$ cat config.mk
export PLATFORM = ihp-sg13g2
export DESIGN_NAME = fetch_unit_flat
export DESIGN_NICKNAME = d
export VERILOG_FILES = /design/src/rtl/fetch_unit_pkg.sv /design/src/rtl/fetch_unit_if.sv /design/src/rtl/fetch_fifo.sv /design/src/rtl/fetch_unit.sv /design/src/flat_wrapper.sv
export SDC_FILE = /design/constraint.sdc
export NUM_CORES = 1
export LEC_CHECK = 0
export BUFFER_PORTS_ARGS = -buffer_cell sg13g2_buf_4
export CAP_MARGIN = 30
export CORE_MARGIN = 20
export CORE_UTILIZATION = 45
export CTS_CLUSTER_DIAMETER = 200
export CTS_CLUSTER_SIZE = 8
export DETAILED_ROUTE_END_ITERATION = 10
export PLACE_DENSITY = 0.68
export SLEW_MARGIN = 20
export SYNTH_ARGS = -nofsm -noshare
export SYNTH_HDL_FRONTEND = slang
export SYNTH_SLANG_ARGS = --single-unit
$ cat constraint.sdc
create_clock -name clk -period 3.76 [get_ports clk]
set_input_delay 0.376 -clock clk [delete_from_list [all_inputs] [get_ports clk]]
set_output_delay 0.376 -clock clk [all_outputs]
set_load 0.05 [all_outputs]
$ cat src/rtl/fetch_unit_pkg.sv
// Shared widths, reset PC and the fetch-buffer entry record.
package fetch_unit_pkg;
  localparam int XLEN = 32;
  localparam int ILEN = 32;

  localparam logic [XLEN-1:0] PC_RESET = 32'h0000_3000;

  typedef struct packed {
    logic [XLEN-1:0] pc;
    logic [ILEN-1:0] instr;
  } fetch_entry_t;
endpackage

$ cat src/rtl/fetch_unit_if.sv
// Fetch-side bus: instruction memory port, redirect input, instruction output.
interface fetch_unit_if;
  import fetch_unit_pkg::*;

  logic            imem_req;
  logic [XLEN-1:0] imem_addr;
  logic [ILEN-1:0] imem_rdata;
  logic            redirect_valid;
  logic [XLEN-1:0] redirect_target;
  logic            instr_valid;
  logic            instr_ready;
  logic [ILEN-1:0] instr;
  logic [XLEN-1:0] instr_pc;

  // fetch unit side
  modport master (
    output imem_req, imem_addr, instr_valid, instr, instr_pc,
    input  imem_rdata, redirect_valid, redirect_target, instr_ready
  );

  // memory / downstream side
  modport slave (
    input  imem_req, imem_addr, instr_valid, instr, instr_pc,
    output imem_rdata, redirect_valid, redirect_target, instr_ready
  );
endinterface

$ cat src/rtl/fetch_fifo.sv
// Two-entry in-order instruction buffer; head is always a register.
module fetch_fifo
  import fetch_unit_pkg::*;
#(
  parameter logic [XLEN-1:0] RESET_PC = PC_RESET
) (
  input  logic         clk,
  input  logic         reset,
  input  logic         push_i,
  input  fetch_entry_t push_data_i,
  input  logic         pop_i,
  input  logic         flush_i,
  output logic [1:0]   count_o,
  output fetch_entry_t head_o
);
  fetch_entry_t head_q, head_d;
  fetch_entry_t tail_q, tail_d;
  logic [1:0]   count_q, count_d;

  // Next-state: flush beats everything; pop shifts tail into head so
  // the head only changes when it is consumed or the buffer was empty.
  always_comb begin
    head_d  = head_q;
    tail_d  = tail_q;
    count_d = count_q;
    if (flush_i) begin
      count_d = 2'd0;
    end else begin
      case ({push_i, pop_i})
        2'b10: begin
          if (count_q == 2'd0) head_d = push_data_i;
          else                 tail_d = push_data_i;
          count_d = count_q + 2'd1;
        end
        2'b01: begin
          head_d  = tail_q;
          count_d = count_q - 2'd1;
        end
        2'b11: begin
          if (count_q == 2'd1) begin
            head_d = push_data_i;
          end else begin
            head_d = tail_q;
            tail_d = push_data_i;
          end
        end
        default: ;
      endcase
    end
  end

  // Storage registers; head resets to the reset PC with a zero word.
  always_ff @(posedge clk or negedge reset) begin
    if (!reset) begin
      head_q.pc    <= RESET_PC;
      head_q.instr <= '0;
      tail_q       <= '0;
      count_q      <= 2'd0;
    end else begin
      head_q  <= head_d;
      tail_q  <= tail_d;
      count_q <= count_d;
    end
  end

  assign count_o = count_q;
  assign head_o  = head_q;
endmodule

$ cat src/rtl/fetch_unit.sv
// Instruction fetch: PC generation, request credit, redirect squash.
module fetch_unit #(
  parameter logic [31:0] PC_RESET  = fetch_unit_pkg::PC_RESET,
  parameter int          BUF_DEPTH = 2   // only 2 is supported
) (
  input  logic clk,
  input  logic reset,
  fetch_unit_if.master bus
);
  import fetch_unit_pkg::*;

  localparam logic [2:0] CREDITS = 3'(BUF_DEPTH);

  logic [XLEN-1:0] fetch_pc_q, fetch_pc_d;
  logic [XLEN-1:0] resp_pc_q, resp_pc_d;   // PC of the request now in flight
  logic            inflight_q, inflight_d;

  logic         pop, push, issue;
  logic [1:0]   count;
  logic [2:0]   pending;
  fetch_entry_t push_entry, head;

  assign pop  = (count != 2'd0) & bus.instr_ready;
  // A response landing in a redirect cycle belongs to the old stream.
  assign push = inflight_q & ~bus.redirect_valid;

  // Slots already committed after this cycle's pop; request only if one is free.
  assign pending = {1'b0, count} + {2'b00, inflight_q} - {2'b00, pop};
  assign issue   = reset & ~bus.redirect_valid & (pending < CREDITS);

  assign push_entry = '{pc: resp_pc_q, instr: bus.imem_rdata};

  // PC / in-flight next state: redirect overrides, otherwise advance on issue.
  always_comb begin
    fetch_pc_d = fetch_pc_q;
    resp_pc_d  = resp_pc_q;
    inflight_d = issue;
    if (bus.redirect_valid) begin
      fetch_pc_d = bus.redirect_target & ~32'd3;
    end else if (issue) begin
      fetch_pc_d = fetch_pc_q + 32'd4;
      resp_pc_d  = fetch_pc_q;
    end
  end

  // PC and credit state registers.
  always_ff @(posedge clk or negedge reset) begin
    if (!reset) begin
      fetch_pc_q <= PC_RESET;
      resp_pc_q  <= PC_RESET;
      inflight_q <= 1'b0;
    end else begin
      fetch_pc_q <= fetch_pc_d;
      resp_pc_q  <= resp_pc_d;
      inflight_q <= inflight_d;
    end
  end

  fetch_fifo #(.RESET_PC(PC_RESET)) u_fifo (
    .clk        (clk),
    .reset      (reset),
    .push_i     (push),
    .push_data_i(push_entry),
    .pop_i      (pop),
    .flush_i    (bus.redirect_valid),
    .count_o    (count),
    .head_o     (head)
  );

  assign bus.imem_req    = issue;
  assign bus.imem_addr   = fetch_pc_q;
  assign bus.instr_valid = (count != 2'd0);
  assign bus.instr       = head.instr;
  assign bus.instr_pc    = head.pc;
endmodule

$ cat src/flat_wrapper.sv
// flat-port wrapper written by rule: the top's interface ports become plain ports
module fetch_unit_flat import fetch_unit_pkg::*;
#(
  parameter logic [31:0] PC_RESET  = fetch_unit_pkg::PC_RESET,
  parameter int          BUF_DEPTH = 2                         
)
  (clk, reset, bus_imem_req, bus_imem_addr, bus_instr_valid, bus_instr, bus_instr_pc, bus_imem_rdata, bus_redirect_valid, bus_redirect_target, bus_instr_ready);
  fetch_unit_if bus_i ();
  input  logic clk;
  input  logic reset;
  output wire logic [$bits(bus_i.imem_req)-1:0] bus_imem_req;
  output wire logic [$bits(bus_i.imem_addr)-1:0] bus_imem_addr;
  output wire logic [$bits(bus_i.instr_valid)-1:0] bus_instr_valid;
  output wire logic [$bits(bus_i.instr)-1:0] bus_instr;
  output wire logic [$bits(bus_i.instr_pc)-1:0] bus_instr_pc;
  input wire logic [$bits(bus_i.imem_rdata)-1:0] bus_imem_rdata;
  input wire logic [$bits(bus_i.redirect_valid)-1:0] bus_redirect_valid;
  input wire logic [$bits(bus_i.redirect_target)-1:0] bus_redirect_target;
  input wire logic [$bits(bus_i.instr_ready)-1:0] bus_instr_ready;
  assign bus_imem_req = bus_i.imem_req;
  assign bus_imem_addr = bus_i.imem_addr;
  assign bus_instr_valid = bus_i.instr_valid;
  assign bus_instr = bus_i.instr;
  assign bus_instr_pc = bus_i.instr_pc;
  assign bus_i.imem_rdata = bus_imem_rdata;
  assign bus_i.redirect_valid = bus_redirect_valid;
  assign bus_i.redirect_target = bus_redirect_target;
  assign bus_i.instr_ready = bus_instr_ready;
  fetch_unit #(.PC_RESET(PC_RESET), .BUF_DEPTH(BUF_DEPTH)) u_core (.clk(clk), .reset(reset), .bus(bus_i));
endmodule
==> results of run 1 <==
-- final cells by class --
cell class,count,area (µm²)
Timing Repair Buffer,233,2840
Tie cell,4,29.0
Fill cell,1647,14400
Clock buffer,49,1500
Inverter,12,65.3
Clock inverter,5,27.2
Multi-Input combinational cell,388,5780
Sequential cell,187,9160
-- per-stage QoR --
| stage | setup WS, ns | cell area (µm²) | std cells | util, % |
|---|---|---|---|---|
| global route | 1.63 | 19400 | 878 | 57.5 |
| global placement | 1.46 | 17900 | 824 | 52.9 |
| CTS | 1.80 | 19400 | 878 | 57.5 |
| detailed placement | 1.43 | 17900 | 824 | 52.9 |
| floorplan | 2.36 | 15700 | 643 | - |
| finish | 1.81 | 19400 | 878 | 57.5 |
-- layer usage --
metal / GRT usage [%] / vias to the layer above
Metal3: 12.9 / 44
Metal2: 18.5 / 2525
Metal4: 0 / 0
Metal5: 0 / -
Metal1: - / 2873
-- worst max-delay path by stage --
stage,startpoint,to,slack (ns),cells past startpoint
final,u_core.inflight_q,bus_imem_req,1.81,5
after global placement,bus_redirect_valid,u_core.u_fifo.head_o[4],1.46,10
after CTS,u_core.inflight_q,bus_imem_req,1.80,5
after floorplan,u_core.bus.imem_addr[10],u_core.bus.imem_addr[30],2.36,7
after global routing,bus_redirect_valid,u_core.u_fifo.head_o[4],1.63,10
after detailed placement,bus_redirect_valid,u_core.u_fifo.head_o[4],1.43,10
-- sequential cells by signal, indices dropped and copies added, names as in the netlist --
name	count
u_core.u_fifo.head_o	62
u_core.inflight_q	1
u_core.resp_pc_q	30
u_core.bus.imem_addr	30
u_core.u_fifo.count_o	2
u_core.u_fifo.tail_q	62
-- cells in the final DEF, fill, tap and decap left out, drive strengths merged, types with 4 or more instances in the layout --
cell    synthesis  routed
buf            52     282
mux2          216     216
dfrbpq        187     187
nand2          38      38
o21ai          32      32
xnor2          19      19
inv            12      17
nor4           13      13
xor2           11      11
nand3          10      10
nand4           9       9
nor2            6       6
or2             5       5
nand2b          4       4
tielo           1       4
a21oi           4       4
nor3            4       4
-- cells in the mapped netlist (5+ instances only) --
| master | instances | area, µm² |
|---|---|---|
| buf_2 | 24 | 218 |
| xor2_1 | 11 | 160 |
| o21ai_1 | 32 | 290 |
| nand2_1 | 37 | 269 |
| mux2_1 | 216 | 3920 |
| nor2_1 | 5 | 36.3 |
| nand4_1 | 9 | 98.0 |
| xnor2_1 | 19 | 276 |
| buf_1 | 14 | 102 |
| dfrbpq_1 | 187 | 9160 |
| inv_1 | 12 | 65.3 |
| buf_8 | 11 | 259 |
| nand3_1 | 10 | 90.7 |
| nor4_2 | 9 | 196 |
-- critical path: stages, from the launching register on --
cell,delay [ns]
dfrbpq_1,0.24
o21ai_1,0.18
a21o_1,0.22
nand2_2,0.09
nor2_2,0.24
buf_4,0.22
-- power by group --
part | internal [mW] | switching [mW] | total [mW]
combinational | 0.537 | 0.638 | 1.18
clock | 1.27 | 0.616 | 1.88
sequential | 3.26 | 0.189 | 3.45
total | 5.06 | 1.44 | 6.51
-- logic make-up (layout without fill, tap and decap cells) --
group | count (synthesis) | count (layout) | share of synthesized area (%)
mux | 216 | 216 | 25.1
flops | 187 | 187 | 58.6
simple gates | 103 | 103 | 6.76
buf+inv | 64 | 299 | 4.40
compound gates | 39 | 39 | 2.38
xor+xnor | 30 | 30 | 2.78
other cells | 1 | 4 | 0.0464
==> impl_results.md, run 1 <==
* Setup TNS Final at 0 ns
* R2R setup slack at 1.85 ns
* Post-Syn Area at 15600 µm²
* Peak VDD IR at 5.38 mV
* PwrDens at 335 nW/µm²
* RSZ-0062 raised after global routing: no
* Root buffer cell: buf_8
* Endpoints failing setup at 0
* Die extent in x at 226 µm
* Boundary Pins at 166
* Max Used Layer: Metal4
* Initial antenna violation count at 0
* DR iter-0 viols at 173
* Total gr overflow at 0
* Total length of routed Metal4 wires at 211 µm
* Via count at 5442
* Routability Congestion at 0.561
* Status: finished, violations left
* Final hold violation count at 0
* Routed WL at 29300 µm
* Ys Warns at 1
* Drt first pass iters at 4
* Fin Hold WS at 0.157 ns
* Sequential cell area fraction in the yosys report at 58.6%
* GRT Resource Usage Total at 7.70%
* WS Path Type: register to output port
* Max frequency at 512 MHz
* Max-slew violations at 0
* Nets@finish at 943
* Setup Skew at 0.0146 ns
* Largest net degree at the start of global routing at 17
* CP endpoint kind: output port
* Failing checks: max-fanout violations
* Leak Pwr at 1070 nW
* Post-cts resize count at 0
* Hold Path Depth at 3
* R2R depth at 8
* R2R Path End: u_core.u_fifo.head_o[60]
* N_diodes at 0
* Min Clock Period, post-route at 1.95 ns
* Hpwl dp at 22700 µm
* # hold bufs at CTS at 0
* H-tree depth at 5
* Ys flop type: dfrbpq_1
* Relative slew slack at 80.2%
* Wire length on Metal2 at 15400 µm
* Vias in the first global route at 6205
* CTS sink cnt at 187
* TritonCTS clock tree: built
* Routed WL per cell at 33.4 µm
* Worst Max-Slew Pin Slew at 0.496 ns
* Avg Cell Area, Syn at 24.4 µm²
* Worst Hold Class: input pin to register
* CTS Buf Count at 49
* Total die area at 51300 µm²
* Max-fanout violation count at 1
* Hold Path End: u_core.bus.imem_addr[15]
* Tot Pwr at 6.51 mW
* Area growth syn-to-layout at 24.1%
* Fin crit share at 52.0%
* CTS clk-pin slew, worst paths at 0.03 ns
* Post-CTS setup buffer count at 0
* First-pass GRT wire length at 45300 µm
* Chip height at 226 µm
* Worst Path Required at 3.38 ns
* Distinct cells, synth at 34
* Routed Antenna Nets at 0
* Clk Latency, worst-skew pair at 0.38 ns
* HP Start: bus_redirect_target[15]
* # rows at 48
* Worst R2R Start: u_core.u_fifo.count_o[1]
* Max-Cap Viols at 0
* Critical-path maximum fanout at 8
* Synthesis-stage register bit count at 187
* Cells after Synth at 640
* Proportion of layout cells with a drive suffix above 1 at 25.5%
* Vias per std cell at 6.20
* Metal3 WL post-DR at 13700 µm
* Arrival time worst endpoint at 1.58 ns
* DRC Markers at 0
* CP Launch Type: register
* Tapcell Cnt at 0
* Clock Path Buffers at 3
* Port bufs at 159
* Initial Util at 46.3%
* Core box area at 33800 µm²
No activity file was read; power rests on OpenSTA's default activity.
==> run 2, diff against run 1 <==
Clock period 3.76 ns to 1.95 ns, I/O delays scaled along.
==> impl_results.md, run 2 (synthesis results as in run 1) <==
* Metal3 Use GR at 12.8%
* Core Util, Final at 60.6%
* Final setup margin at 0.178 ns
* CTS Buf Count at 49
* Port bufs at 159
* Setup Skew at 0.0157 ns
* Nets@finish at 1013
* Vias in the first global route at 6335
* Largest net degree at the start of global routing at 17
* N_diodes at 0
* DP Worst Slack at 0.354 ns
* Fin cells at 948
* Routed WL per cell at 32.5 µm
* Hpwl dp at 23200 µm
* CP Cell Sequence: o21ai_1 -> a21o_1 -> nand2_2 -> nor2_2 -> buf_2 -> buf_4
* Dpl cells at 835
* Tapcell Cnt at 0
* H-tree depth at 5
* R2R depth at 7
* Max-fanout violation count at 1
* GRT Resource Usage Total at 7.97%
* CP max stage delay at 0.25 ns
* Crit path max-delay cell type: dfrbpq_1
* Initial antenna violation count at 0
* Switching share of power at 22.3%
* Post-cts resize count at 0
* Fillers at 1575
* CP Launch Type: register
* Drt first pass iters at 4
* Worst Hold Class: input pin to register
* Max-Cap Viols at 0
* Arrival time worst endpoint at 1.58 ns
* Flop pwr share at 52.6%
* Boundary Pins at 166
* Metal3 WL post-DR at 14100 µm
* Die extent in x at 226 µm
* Chip height at 226 µm
* Routability Congestion at 0.556
* Peak VDD IR at 5.54 mV
* R2R setup slack at 0.28 ns
* TritonCTS clock tree: built
* CTS clk-pin slew, worst paths at 0.03 ns
* GRT busiest layer: Metal2
* Worst Path Buf+Inv at 2
* Via count at 5755
* Crit path max-delay family: compound AO/OA/AOI/OAI gates
* Setup TNS Final at 0 ns
* DRC Markers at 0
* Worst Max-Slew Pin Slew at 0.636 ns
* R2R Path End: u_core.resp_pc_q[22]
* Critical-path maximum fanout at 8
* Area after DPL at 18000 µm²
* Most frequent cells in the layout: 216 x mux2_1, 187 x dfrbpq_1, 161 x buf_4
* Setup crit end: bus_imem_req
* Max-slew violations at 0
* Final hold violation count at 0
* Status: finished, violations left
* RSZ-0062 raised after global routing: no
* First-pass GRT wire length at 46800 µm
* Worst Path Required at 1.75 ns
* Worst R2R Start: u_core.inflight_q
* PwrDens at 618 nW/µm²
* Min Clock Period, post-route at 1.77 ns
* Routed Antenna Nets at 0
* Routed WL at 30800 µm
* Total die area at 51300 µm²
* Metal4 usage at 0%
* Max frequency at 564 MHz
* CP endpoint kind: output port
* Clock Path Buffers at 3
* Endpoints failing setup at 0
* Global-route track usage on Metal2 at 19.8%
* Clk Latency, worst-skew pair at 0.38 ns
* Clock Power Share at 28.8%
* Initial Util at 46.3%
* Tot Pwr at 12.6 mW
* Leak Pwr at 1030 nW
* Area growth syn-to-layout at 30.9%
* Fin Hold WS at 0.0181 ns
* # rows at 48
* Total length of routed Metal4 wires at 311 µm
* Vias per std cell at 6.07
* Pint at 9.83 mW
* Relative slew slack at 74.6%
* Fin crit share at 90.9%
* Total gr overflow at 0
* Proportion of layout cells with a drive suffix above 1 at 24.5%
* CTS sink cnt at 187
* Failing checks: max-fanout violations
* DR iter-0 viols at 188
* Root buffer cell: buf_8
* Core box area at 33800 µm²
* WS Path Type: register to output port
* Most common cell after layout, fill and taps aside: mux2_1
* Wire length on Metal2 at 16400 µm
* Gate power share at 18.6%
* Net Sw Power at 2.82 mW
* CP startpoint: u_core.inflight_q
* Crit path depth at 6
* Design area at 20500 µm²
==> run 2: cell count changes in the layout (fill, tap and decap cells not counted) <==
| cell | change |
|---|---|
| buf_2 | +6 |
| buf_1 | +5 |
| buf_4 | +2 |
| dlygate4sd3_1 | +57 |
==> run 2: worst min-delay path by stage <==
stage / cells after the start / start / slack, ns / end
2_1_floorplan: 2 / u_core.u_fifo.head_o[44] / 0.26 / u_core.u_fifo.head_o[44]
3_3_place_gp: 2 / u_core.u_fifo.tail_q[44] / 0.27 / u_core.u_fifo.tail_q[44]
3_5_place_dp: 2 / u_core.u_fifo.tail_q[44] / 0.28 / u_core.u_fifo.tail_q[44]
4_1_cts: 2 / bus_imem_rdata[6] / 0.001 / u_core.u_fifo.tail_q[6]
5_1_grt: 2 / bus_imem_rdata[30] / 0.0004 / u_core.u_fifo.tail_q[30]
6_report: 3 / bus_redirect_target[13] / 0.02 / u_core.bus.imem_addr[13]
==> run 2: repair_timing <==
item	in CTS	in global routing
endpoints found under the setup margin	0	1
hold buffers	42	15
setup buffers	0	2
endpoints found under the hold margin	42	15
==> run 2: metal layers <==
layer | share of wire, % | vias up
Metal1 | - | 3004
Metal2 | 53 | 2697
Metal3 | 46 | 54
Metal4 | 1.0 | 0
Metal5 | 0 | -
==> run 2: area by class of cell <==
class | count | area (µm²) | share of cell area, %
clock buffer | 49 | 1500 | 7.35
clock inverter | 5 | 27.2 | 0.133
inverter | 12 | 65.3 | 0.319
multi-input combinational | 388 | 5780 | 28.3
sequential | 187 | 9160 | 44.8
tie | 4 | 29.0 | 0.142
timing repair buffer | 303 | 3900 | 19.0
==> run 2: power by group through the flow <==
stage          logic [mW]  clock network [mW]  registers (mW)
2_1_floorplan       0.742                   0            7.30
3_3_place_gp         2.28                   0            6.67
3_5_place_dp         2.30                   0            6.70
4_1_cts              2.37                3.67            6.67
5_1_grt              2.49                3.84            6.73
6_report             2.35                3.65            6.66
==> run 2: worst register-to-register path: stages (launching register included) <==
cell	delay, ns
dfrbpq_1	0.25
o21ai_1	0.19
a21o_1	0.22
nand2_2	0.09
nor2_2	0.11
buf_1	0.19
buf_1	0.28
mux2_1	0.22
==> run 3, diff against run 2 <==
Settings changed: CORE_ASPECT_RATIO from default to 0.75, CTS_BUF_LIST from default to sg13g2_buf_4.
==> impl_results.md, run 3 (synthesis results as in run 1) <==
* Setup Skew at 0.0137 ns
* Relative slew slack at 79.9%
* Final hold violation count at 0
* Vias per std cell at 5.99
* Proportion of layout cells with a drive suffix above 1 at 25.2%
* Via count at 5695
* Status: finished, violations left
* Die extent in x at 255 µm
* Clock Path Buffers at 3
* First-pass GRT wire length at 45700 µm
* Hpwl dp at 22800 µm
* Port bufs at 159
* Wire length on Metal2 at 16400 µm
* CTS clk-pin slew, worst paths at 0.04 ns
* CP Launch Type: register
* Leak Pwr at 1070 nW
* Arrival time worst endpoint at 1.50 ns
* CTS Buf Count at 49
* Boundary Pins at 166
* Total length of routed Metal4 wires at 180 µm
* TritonCTS clock tree: built
* DRC Markers at 0
* Endpoints failing setup at 0
* Fin Hold WS at 0.0398 ns
* Fin crit share at 87.1%
* DR iter-0 viols at 239
* Core box area at 34100 µm²
* Max-slew violations at 0
* Max-Cap Viols at 0
* Largest net degree at the start of global routing at 17
* Min Clock Period, post-route at 1.70 ns
* CP endpoint kind: output port
* Vias in the first global route at 6430
* CTS sink cnt at 187
* Max frequency at 589 MHz
* N_diodes at 0
* Routed Antenna Nets at 0
* Setup TNS Final at 0 ns
* Area growth syn-to-layout at 26.6%
* Worst Hold Class: input pin to register
* Total gr overflow at 0
* Total die area at 51400 µm²
* Failing checks: max-fanout violations
* Metal3 WL post-DR at 13400 µm
* # rows at 42
* Root buffer cell: buf_4
* Post-cts resize count at 0
* Most common cell after layout, fill and taps aside: mux2_1
* Worst Path Required at 1.75 ns
* Routability Congestion at 0.530
* H-tree depth at 5
* Drt first pass iters at 4
* Chip height at 201 µm
* Worst Max-Slew Pin Slew at 0.504 ns
* Most frequent cells in the layout: 216 x mux2_1, 208 x buf_4, 187 x dfrbpq_1
* WS Path Type: register to output port
* Initial Util at 45.8%
* GRT Resource Usage Total at 7.67%
* Initial antenna violation count at 0
* Nets@finish at 1015
* RSZ-0062 raised after global routing: no
* Max-fanout violation count at 1
* Critical-path maximum fanout at 8
* Clk Latency, worst-skew pair at 0.40 ns
* Routed WL at 30000 µm
* PwrDens at 546 nW/µm²
* Tapcell Cnt at 0
* Routed WL per cell at 31.6 µm
* Peak VDD IR at 10.3 mV
-- run 3: cell types whose count changed in the layout (fill, tap and decap cells not counted), sizes merged --
cell         delta
dlygate4sd3     +6
buf             -4
-- run 3: timing repair --
action,CTS,global route
hold buffers,62,1
endpoints found under the hold margin,64,1
setup buffers,0,2
endpoints found under the setup margin,0,1
-- run 3: power breakdown --
part | total (mW) | internal, mW | switching, mW
sequential | 6.63 | 6.26 | 0.366
combinational | 2.35 | 1.11 | 1.23
clock | 1.83 | 0.927 | 0.904
total | 10.8 | 8.30 | 2.50
-- run 3: cell type report --
class | count | area [µm²]
Tie cell | 4 | 29.0
Clock buffer | 49 | 711
Sequential cell | 187 | 9160
Inverter | 12 | 65.3
Timing Repair Buffer | 305 | 4020
Multi-Input combinational cell | 388 | 5780
Fill cell | 1643 | 14300
Clock inverter | 5 | 27.2
-- run 3: per-stage QoR --
stage | std cells | worst slack [ns] | total power [mW] | instance area, µm² | utilization (%)
6_report | 950 | 0.252 | 10.8 | 19800 | 58.0
3_3_place_gp | 831 | 0.347 | 8.94 | 18000 | 52.8
2_1_floorplan | 643 | 0.554 | 8.04 | 15700 | -
3_5_place_dp | 831 | 0.313 | 8.99 | 18000 | 52.8
4_1_cts | 947 | 0.0400 | 10.9 | 19800 | 57.9
5_1_grt | 950 | 0.112 | 11.2 | 19800 | 58.0
-- run 3: worst paths after layout --
check	cells past startpoint	endpoint	start	slack [ns]
setup reg to reg	7	u_core.u_fifo.head_o[9]	u_core.inflight_q	0.40
hold reg to reg	2	u_core.u_fifo.head_o[44]	u_core.u_fifo.head_o[44]	0.29
min in group asynchronous	2	u_core.inflight_q	reset	0.42
hold / removal	3	u_core.bus.imem_addr[31]	bus_redirect_valid	0.04
max in group asynchronous	7	u_core.u_fifo.tail_q[9]	reset	0.32
setup / recovery	6	bus_imem_req	u_core.inflight_q	0.25
-- run 3: critical path, cell delays in order, from the launching register on --
cell and delay (ns):
dfrbpq_1 0.25, o21ai_1 0.19, a21o_1 0.22, nand2_2 0.09, nor2_2 0.11, buf_8 0.12, buf_4 0.13
-- run 3: per-layer routing --
| metal | GRT usage [%] | part of all wire (%) | up-vias |
|---|---|---|---|
| Metal1 | - | - | 3012 |
| Metal2 | 18.9 | 55 | 2643 |
| Metal4 | 0 | 0.60 | 0 |
| Metal3 | 12.5 | 45 | 40 |
| Metal5 | 0 | 0 | - |
